### src/rtl/bus_cycle_initiator.sv
// ---------------------------------------------------------------------------
// bus_cycle_initiator
//
// Bus master that runs one 8-bit 68030-style asynchronous bus cycle at a time
// for an internal requester (DMA or debug engine). It drives nAS/nDS/RnW and
// waits for the responder to terminate with nDsack or nBerr. It then negates
// the strobes and waits for the responder to release its acknowledge. A
// watchdog turns a missing acknowledge into a bus error.
//
// Ports
//   sysClk, sysReset         clock, synchronous active-high reset
//   reqValid/reqReady        request handshake (reqReady high only in IDLE)
//   reqAddr/reqWrite/reqWData  request address, direction, write data
//   respValid                one-cycle completion pulse
//   respRData/respBerr       read data / error flag, valid with respValid
//   busAddr/busDataOut/busDataOe/busDataIn  bus address and data
//   nAS/nDS/rnw              bus strobes (active low) and direction
//   nDsack[1:0]/nBerr        asynchronous termination inputs (active low)
// ---------------------------------------------------------------------------
module bus_cycle_initiator #(
   parameter int unsigned TIMEOUT_CYCLES = 255,
   parameter int unsigned ADDR_W         = 32
) (
   input  logic              sysClk,
   input  logic              sysReset,
   input  logic              reqValid,
   output logic              reqReady,
   input  logic [ADDR_W-1:0] reqAddr,
   input  logic              reqWrite,
   input  logic [7:0]        reqWData,
   output logic              respValid,
   output logic [7:0]        respRData,
   output logic              respBerr,
   output logic [ADDR_W-1:0] busAddr,
   output logic [7:0]        busDataOut,
   output logic              busDataOe,
   input  logic [7:0]        busDataIn,
   output logic              nAS,
   output logic              nDS,
   output logic              rnw,
   input  logic [1:0]        nDsack,
   input  logic              nBerr
);

   typedef enum logic [2:0] {
      ST_IDLE,
      ST_ASSERT,
      ST_WAIT,
      ST_RELEASE,
      ST_RECOVER
   } state_e;

   // The same limit bounds both WAIT and RECOVER. The counter starts at 0 in
   // the first cycle of each state, so TIMEOUT_CYCLES cycles have elapsed
   // when it reads TIMEOUT_CYCLES-1.
   localparam logic [15:0] CNT_LAST = 16'(TIMEOUT_CYCLES - 1);

   state_e            state_q, state_d;
   logic [15:0]       cnt_q, cnt_d;

   // Two-flop synchronisers for the asynchronous termination inputs.
   logic [1:0]        dsack_meta_q, dsack_meta_d;
   logic [1:0]        dsack_sync_q, dsack_sync_d;
   logic              berr_meta_q, berr_meta_d;
   logic              berr_sync_q, berr_sync_d;

   logic              nas_q, nas_d;
   logic              nds_q, nds_d;
   logic              rnw_q, rnw_d;
   logic              oe_q, oe_d;
   logic [ADDR_W-1:0] addr_q, addr_d;
   logic [7:0]        dout_q, dout_d;
   logic              resp_valid_q, resp_valid_d;
   logic [7:0]        resp_rdata_q, resp_rdata_d;
   logic              resp_berr_q, resp_berr_d;

   logic              ack_seen;
   logic              berr_seen;
   logic              released;

   assign ack_seen  = ~&dsack_sync_q;
   assign berr_seen = ~berr_sync_q;
   assign released  = (dsack_sync_q == 2'b11) && berr_sync_q;

   always_comb begin
      // NOTE: every *_d defaults to its *_q before the case statement, so
      // no path leaves a signal unassigned and no latch is inferred.
      state_d      = state_q;
      cnt_d        = cnt_q;
      dsack_meta_d = nDsack;
      dsack_sync_d = dsack_meta_q;
      berr_meta_d  = nBerr;
      berr_sync_d  = berr_meta_q;
      nas_d        = nas_q;
      nds_d        = nds_q;
      rnw_d        = rnw_q;
      oe_d         = oe_q;
      addr_d       = addr_q;
      dout_d       = dout_q;
      resp_valid_d = 1'b0;
      resp_rdata_d = resp_rdata_q;
      resp_berr_d  = resp_berr_q;

      unique case (state_q)
         ST_IDLE: begin
            if (reqValid) begin
               addr_d  = reqAddr;
               rnw_d   = ~reqWrite;
               dout_d  = reqWData;
               oe_d    = reqWrite;
               state_d = ST_ASSERT;
            end
         end

         ST_ASSERT: begin
            // Reads strobe nDS together with nAS. Writes hold nDS off for
            // one cycle so the data is settled on the bus before it is
            // strobed.
            nas_d   = 1'b0;
            nds_d   = ~rnw_q;
            cnt_d   = '0;
            state_d = ST_WAIT;
         end

         ST_WAIT: begin
            nds_d = 1'b0;
            cnt_d = cnt_q + 16'd1;
            if (berr_seen || ack_seen || (cnt_q == CNT_LAST)) begin
               nas_d        = 1'b1;
               nds_d        = 1'b1;
               oe_d         = 1'b0;
               resp_valid_d = 1'b1;
               // A bus error wins over a simultaneous acknowledge. A
               // timeout, where neither input is seen, is also reported
               // as an error.
               resp_berr_d  = berr_seen || !ack_seen;
               if (ack_seen && !berr_seen && rnw_q) begin
                  resp_rdata_d = busDataIn;
               end
               state_d = ST_RELEASE;
            end
         end

         ST_RELEASE: begin
            cnt_d   = '0;
            state_d = ST_RECOVER;
         end

         ST_RECOVER: begin
            cnt_d = cnt_q + 16'd1;
            if (released || (cnt_q == CNT_LAST)) begin
               state_d = ST_IDLE;
            end
         end

         default: state_d = ST_IDLE;
      endcase
   end

   // NOTE: sequential state uses non-blocking assignments. Every flop then
   // samples pre-edge values, whatever the statement order.
   always_ff @(posedge sysClk) begin
      if (sysReset) begin
         state_q      <= ST_IDLE;
         cnt_q        <= '0;
         dsack_meta_q <= 2'b11;
         dsack_sync_q <= 2'b11;
         berr_meta_q  <= 1'b1;
         berr_sync_q  <= 1'b1;
         nas_q        <= 1'b1;
         nds_q        <= 1'b1;
         rnw_q        <= 1'b1;
         oe_q         <= 1'b0;
         addr_q       <= '0;
         dout_q       <= '0;
         resp_valid_q <= 1'b0;
         resp_rdata_q <= '0;
         resp_berr_q  <= 1'b0;
      end else begin
         state_q      <= state_d;
         cnt_q        <= cnt_d;
         dsack_meta_q <= dsack_meta_d;
         dsack_sync_q <= dsack_sync_d;
         berr_meta_q  <= berr_meta_d;
         berr_sync_q  <= berr_sync_d;
         nas_q        <= nas_d;
         nds_q        <= nds_d;
         rnw_q        <= rnw_d;
         oe_q         <= oe_d;
         addr_q       <= addr_d;
         dout_q       <= dout_d;
         resp_valid_q <= resp_valid_d;
         resp_rdata_q <= resp_rdata_d;
         resp_berr_q  <= resp_berr_d;
      end
   end

   assign reqReady   = (state_q == ST_IDLE);
   assign respValid  = resp_valid_q;
   assign respRData  = resp_rdata_q;
   assign respBerr   = resp_berr_q;
   assign busAddr    = addr_q;
   assign busDataOut = dout_q;
   assign busDataOe  = oe_q;
   assign nAS        = nas_q;
   assign nDS        = nds_q;
   assign rnw        = rnw_q;

endmodule

### config.mk
export PLATFORM = ihp-sg13g2
export DESIGN_NAME = bus_cycle_initiator
export DESIGN_NICKNAME = d
export VERILOG_FILES = /design/src/rtl/bus_cycle_initiator.sv
export SDC_FILE = /design/constraint.sdc
export NUM_CORES = 1
export LEC_CHECK = 0
export ABC_CLOCK_PERIOD_IN_PS = 2800
export BUFFER_PORTS_ARGS = -buffer_cell sg13g2_buf_2
export CORE_ASPECT_RATIO = 1.4
export CORE_MARGIN = 24
export CORE_UTILIZATION = 35
export DETAILED_ROUTE_END_ITERATION = 12
export HOLD_SLACK_MARGIN = 0.05
export MAX_ROUTING_LAYER = Metal4
export PLACE_DENSITY = 0.56
export SLEW_MARGIN = 40
export SYNTH_ARGS = -nofsm -noshare
export SYNTH_HDL_FRONTEND = slang
export SYNTH_SLANG_ARGS = --single-unit
### constraint.sdc
create_clock -name sysClk -period 2.8 [get_ports sysClk]
set_clock_uncertainty 0.15 [all_clocks]
set_input_delay 0.42 -clock sysClk [delete_from_list [all_inputs] [get_ports sysClk]]
set_output_delay 0.42 -clock sysClk [all_outputs]
set_load 0.05 [all_outputs]
# --- Word-level counts from Yosys, hierarchy flattened ---
# Index checks and enable logic that the tools add are counted.
word_totals:
  ff_bits: 79
  inputBits: 55
  output_inout_bits: 55
classes:
  n_addsub: 1
  n_eq_ne: 9
  mux: 12
  bitwise_logic: 4
  reduce_logical: 22
op_table:
  columns: ["cell", "n"]
  rows:
  - ["16-bit one-hot mux with 2 select lines", 1]
  - ["16-bit by 1-bit adder with 16-bit output, second input constant", 1]
  - ["16-bit by 8-bit equality test with 1-bit output, second input constant", 1]
  - ["3-bit one-hot mux with 5 select lines", 1]
  - ["3-bit two-way mux", 3]
  - ["3-bit AND reduction", 3]
  - ["2-bit AND reduction", 4]
  - ["3-bit by 2-bit equality test with 1-bit output, second input constant", 2]
  - ["2-bit inequality test, second input constant", 3]
  - ["1-bit one-hot mux with 2 select lines", 3]
  - ["2-bit nonzero test", 3]
  - ["2-bit OR reduction", 3]
  - ["1-bit logical OR", 4]
  - ["1-bit two-way mux", 4]
  - ["1-bit inverter", 4]
  - ["3-bit by 1-bit equality test with 1-bit output, second input constant", 1]
  - ["3-bit equality test, second input constant", 1]
  - ["1-bit logical AND", 3]
  - ["3-bit logical NOT", 1]
  - ["2-bit equality test, second input constant", 1]
  - ["1-bit logical NOT", 1]

# --- Longest topological paths before layout ---
# Gate-level depths: netlist of the first run.
logic_depth:
  ltp_word: 6
  mapped_depth: 7
  depth_no_buf: 5

# --- Least setup slack after synthesis of the first run ---
# No wires, ideal clock.
synth_timing:
  path_type: "register to register"
  start: "register state_q[1]"
  end: "register addr_q[0], in the netlist busAddr[0]"
  setup_ps: 126
  arrival_ps: 1071
  path_slack_ps: 1453
  path_stages_with_launch: 8
  n_path_buf: 2
  cell_sequence: "dfrbpq_1 > or3_1 > buf_1 > inv_1 > nand2_1 > buf_1 > nand2_1 > a21oi_1"
synth_between:
  elab_chain_cells: 2
synth_lines:
  columns: ["item", "line", "text"]
  rows:
  - ["start, declared", "58", "state_e state_q, state_d;"]
  - ["start signal, assigned", "180", "state_q <= state_d;"]
  - ["3-bit logical NOT", null, null]
  - ["named net reqReady", "27", "output logic reqReady,"]
  - ["2-bit AND reduction (no source line)", null, null]
  - ["end signal, assigned", "190", "addr_q <= addr_d;"]
  - ["end, declared", "71", "logic [ADDR_W-1:0] addr_q, addr_d;"]
# The timed path passes the listed nets, and every way through them passes these cells.
# A chain may end at the register's enable or synchronous reset.

# --- Final worst setup path of the first run ---
layout_timing:
  start: "register state_q[2]"
  end: "output reqReady"
layout_between:
  elab_chain_cells: 1
layout_lines:
  columns: ["item", "line", "text"]
  rows:
  - ["3-bit logical NOT", "198", "assign reqReady = (state_q == ST_IDLE);"]
  - ["end, declared", "27", null]
# No other way between the ends.

==> reports/results.ini, run 1 <==
[run_status]
status=complete, but fails checks
violations=max-fanout violations

[power_and_ir_drop]
ir_drop_uv=4210
p_leak_nw=633
p_per_area_mw_per_mm2=356
fin_total_pwr_mw=3.23

[route]
metal2Wirelength_mm=8.49
wl_metal4_microns=209
drtIter0Drc=166
wire_per_inst_microns=24.1
viasPerCell=5.20
ant_nets=0
drc=0
wl_mm=14.9
via_count=3207
drtPass1Iterations=4
wl_metal3_mm=6.17

[clocking]
clock_path_buffers=2
cts_tree=done
htreeDepth=4
numClockSinks=79
clk_pin_slew_ps=30
cts-hold-fix-buffers=0
cts_resized=0
cts_buffers=17
postCtsSetupBuffers=0
cts-root-buf=buf_8
clk_latency_ps=290

[floorplan]
rows=42
die_area_sq_mm=0.0351
dieWidth_microns=165
start_util_pct=36.3
io_pins=110
core-area_sq_mm=0.0186
fp.dieH_microns=212
taps=0

[timing]
period_needed_ps=1810
slew_violations=0
finalSetupViolCount=0
max_freq_mhz=551
final.setup.tns_ps=0
hold_viol=0
rsz0062_at_grt=no
whs_ps=127
worst_slew_pin_slew_ps=506
finalCritPeriodShare_pct=64.8
slew_headroom_pct=79.8
drv_fanout=1

[placement]
gp_congestion=0.666
dpl.hpwl_mm=12.0
io_buffers=109
place_inst=599

[yosys]
ys_seq_area_share_pct=57.3
synth_comb_area_leader=simple AND/OR/NAND/NOR gates
syn-instance-count=408
yosys_warnings=1
post-synth-top-count-cell=nand2_1
yosys.area_share.simple_pct=23.2
synth_top_area_share_pct=57.3
yosys.area.top_type=dfrbpq_1
syn_avg_cell_area_sq_um=16.6
synth.cell_area_sq_mm=0.00676
ys_types=30
synth_compound_area_share_pct=14.0
ys.flop_type=dfrbpq_1
synth-xor-area-share_pct=1.29
synth-seq-cells=79
yosys-top-cells-count=91 x nand2_1, 79 x dfrbpq_1, 71 x a21oi_1
yosys-top-cells-area=dfrbpq_1 57%, nand2_1 9.8%, a21oi_1 9.5%, o21ai_1 3.2%, buf_1 2.8%
muxShareOfSynthArea_pct=0.269

[setup_path]
cp-start-kind=register
slowest_delay_ps=250
critPathMaxFanout=8
worst_path_max_delay_cell=or3_1
path_cells=buf_1 -> or3_1 -> inv_1 -> buf_2
criticalPathCategory=register to primary output
crit_path_end_kind=primary output
required_ps=2230
cp.arrival_ps=1240

[global_routing]
grt_pass1_wl_mm=22.4
overflow=0
grt_pass1_vias=3329
antenna_found_initial=0
grt_use_total_pct=7.98
grt_max_degree=17

[cells_and_area]
antenna_cells=0
area_delta_synth_final_pct=34.6
drive_gt1_share_pct=21.1
nets=673
finalNonFillerCells=617

[worst_hold_path]
hp-class=primary input to register

[run]
drv_cap=0

[power by group]
group	switching, mW	internal [mW]	total (mW)
Clock	0.354	0.854	1.21
Sequential	0.0285	1.61	1.64
Combinational	0.269	0.113	0.382
Total	0.652	2.58	3.23
[stage by stage]
stage	setup WS (ps)	cell area, sq um	utilization, %
floorplan	1450	7320	-
CTS	947	9090	48.9
global placement	1060	8340	44.8
global route	774	9090	48.9
finish	985	9090	48.9
detailed placement	963	8340	44.8
[logic make-up after synthesis]
family | Yosys count
compound gates | 102
buf+inv | 39
simple gates | 180
flops | 79
xor+xnor | 6
other cells | 1
mux | 1
[registers in the layout (all words and copies together) (netlist names), 2 cells and up]
signal / flops
busAddr: 32
busDataOut: 8
cnt_q: 16
dsack_meta_q: 2
dsack_sync_q: 2
respRData: 8
state_q: 3
[path summary, 6_finish.rpt]
check / depth (start not counted) / slack, ps / from / endpoint
min: 2 / 130 / sysReset / respRData[3]$_SDFFE_PP0P_
max reg2reg: 7 / 990 / state_q[2]$_SDFFE_PP0P_ / busAddr[12]$_SDFFE_PP0P_
max: 4 / 990 / state_q[2]$_SDFFE_PP0P_ / reqReady
min reg2reg: 1 / 130 / dsack_meta_q[0]$_SDFF_PP1_ / dsack_sync_q[0]$_SDFF_PP1_
[cell usage in the layout, fill, tap and decap left out]
master	Yosys	layout
dfrbpq_1	79	79
and3_1	2	2
xor2_1	4	4
a22oi_1	4	4
inv_1	12	13
and2_1	6	6
nand4_1	9	9
or3_1	4	4
or4_1	3	3
buf_1	26	31
nor2_1	14	14
nand2_1	91	91
and4_1	2	2
mux2_1	1	1
xnor2_1	2	2
nor3_1	8	8
nand3_1	18	18
nand3b_1	2	2
buf_16	0	16
nor2b_1	1	1
buf_8	0	1
buf_2	1	109
a21oi_1	71	71
nand2b_1	4	4
or2_1	8	8
or3_2	1	1
o21ai_1	24	24
a21o_1	2	2
nor4_2	3	3
tiehi	1	79
nor4_1	4	4
a221oi_1	1	1
[layer usage]
layer / global-route usage (%) / share of wire, % / up-vias
Metal5: - / 0 / -
Metal3: 8.34 / 42 / 30
Metal2: 15.5 / 57 / 1374
Metal4: 0 / 1.4 / 0
Metal1: - / - / 1803
[layout make-up]
type,instances,area (sq um)
fillers,1145,9500
flip-flops and latches,79,3870
multi-input cells,289,2620
repair buffers,140,1210
clock buffers,17,749
tie cells,79,573
inverters,12,65.3
clock inverters,1,5.44
[critical path, delay by kind of cell, from the launching register on]
family,cells,cell delay [ps]
buf+inv,3,470
flops,1,230
simple gates,1,250
Power figures use the tool's default switching activity.
==> inputs of run 2 (changes only) <==
--- a/config.mk
+++ b/config.mk
@@ -5,7 +5,7 @@
 export SDC_FILE = /design/constraint.sdc
 export NUM_CORES = 1
 export LEC_CHECK = 0
-export ABC_CLOCK_PERIOD_IN_PS = 2800
+export ABC_CLOCK_PERIOD_IN_PS = 1900
 export BUFFER_PORTS_ARGS = -buffer_cell sg13g2_buf_2
 export CORE_ASPECT_RATIO = 1.4
 export CORE_MARGIN = 24
==> constraint.sdc (replaced) <==
create_clock -name sysClk -period 1.9 [get_ports sysClk]
set_clock_uncertainty 0.15 [all_clocks]
set_input_delay 0.285 -clock sysClk [delete_from_list [all_inputs] [get_ports sysClk]]
set_output_delay 0.285 -clock sysClk [all_outputs]
set_load 0.05 [all_outputs]
==> run 2 against run 1 <==
The flow still finishes with violations (max-fanout violations). Die area unchanged. Utilization increased by 4.8 points. Cell count is 9.6% higher. Total power grew 50%. Critical path depth shrank 1.
==> reports/results.ini, run 2 (synthesis results as in run 1) <==
[floorplan]
taps=0
core-area_sq_mm=0.0186
fp.dieH_microns=212
die_area_sq_mm=0.0351
io_pins=110
dieWidth_microns=165
start_util_pct=36.3
rows=42

[timing]
slew_violations=0
slew_headroom_pct=87.2
period_needed_ps=1530
hold_viol=0
max_freq_mhz=654
final.setup.tns_ps=0
worst_slew_pin_slew_ps=321
whs_ps=71.7
finalWorstSetupSlack_ps=372
finalCritPeriodShare_pct=80.4
finalSetupViolCount=0
rsz0062_at_grt=no
drv_fanout=1

[cells_and_area]
final_core_util_pct=53.7
n_fill_cell=1052
layout_common_cells=109 x buf_2, 91 x nand2_1, 79 x dfrbpq_1, 79 x tiehi, 71 x a21oi_1
final_area_sq_mm=0.00998
finalNonFillerCells=676
area_delta_synth_final_pct=47.8
final_common_cell=buf_2
antenna_cells=0
nets=732
drive_gt1_share_pct=19.2
largest_reg_flops=32

[route]
ant_nets=0
viasPerCell=5.25
wl_mm=16.0
metal2Wirelength_mm=9.26
drtPass1Iterations=4
via_count=3549
wl_metal4_microns=341
drtIter0Drc=160
drc=0
wire_per_inst_microns=23.7
wl_metal3_mm=6.44

[run_status]
status=complete, but fails checks
violations=max-fanout violations

[global_routing]
grt_pass1_wl_mm=24.4
grt_max_degree=17
grt_pass1_vias=3580
antenna_found_initial=0
overflow=0
grt_use_total_pct=8.63

[clocking]
cts-root-buf=buf_8
cts_buffers=17
htreeDepth=4
clk_latency_ps=290
cts_tree=done
clk_pin_slew_ps=30
clock_path_buffers=2
cts_resized=0
numClockSinks=79

[power_and_ir_drop]
p_per_area_mw_per_mm2=485
p_leak_nw=601
fin_total_pwr_mw=4.85
ir_drop_uv=10600

[setup_path]
crit_path_end_kind=primary output
critPathMaxFanout=8
r2r_slack_ps=390
cp-start-kind=register
cp.arrival_ps=1090
criticalPathCategory=register to primary output
required_ps=1460

[run]
drv_cap=0

[placement]
dpl_worst_slack_ps=396
placed_cell_area_sq_mm=0.00840
place_inst=607
dpl.hpwl_mm=12.3
gp_congestion=0.681
io_buffers=109

[worst_hold_path]
hp-class=primary input to register

-- run 2: changes by cell type in the layout (fill, tap and decap cells not counted), sizes merged --
| cell | previous run | this run |
|---|---|---|
| buf | 157 | 165 |
| dlygate4sd3 | 0 | 51 |
-- run 2: path summary, 6_finish.rpt --
check | startpoint | end | cells past startpoint
min reg2reg | dsack_meta_q[0]$_SDFF_PP1_ | dsack_sync_q[0]$_SDFF_PP1_ | 1
max reg2reg | state_q[0]$_SDFFE_PP0P_ | busAddr[10]$_SDFFE_PP0P_ | 7
min | reqValid | state_q[0]$_SDFFE_PP0P_ | 3
max | state_q[0]$_SDFFE_PP0P_ | reqReady | 3
-- run 2: final cells by class --
| class | instances | area (sq um) | area share [%] |
|---|---|---|---|
| Inverter | 12 | 65.3 | 0.654 |
| Clock inverter | 1 | 5.44 | 0.0545 |
| Timing Repair Buffer | 199 | 2100 | 21.1 |
| Clock buffer | 17 | 749 | 7.50 |
| Multi-Input combinational cell | 289 | 2620 | 26.2 |
| Sequential cell | 79 | 3870 | 38.8 |
| Tie cell | 79 | 573 | 5.74 |
-- run 2: where the power goes --
part | switching [mW] | internal (mW) | total, mW
Sequential | 0.0445 | 2.38 | 2.42
Clock | 0.529 | 1.26 | 1.79
Combinational | 0.408 | 0.227 | 0.635
-- run 2: timing repair --
item | in CTS | in global routing
setup buffers | 0 | 0
hold endpoints to repair | 51 | 0
hold buffers | 51 | 0
-- run 2: critical path, cell delays in order (launching register included) --
cell and delay (ps):
dfrbpq_1 230, or3_1 270, inv_1 120, buf_2 180
-- run 2: routing by layer --
layer	vias up	global-route usage, %	part of all wire [%]
Metal1	1920	-	-
Metal2	1576	17.1	58
Metal3	53	8.65	40
Metal4	0	0.101	2.1
Metal5	-	-	0
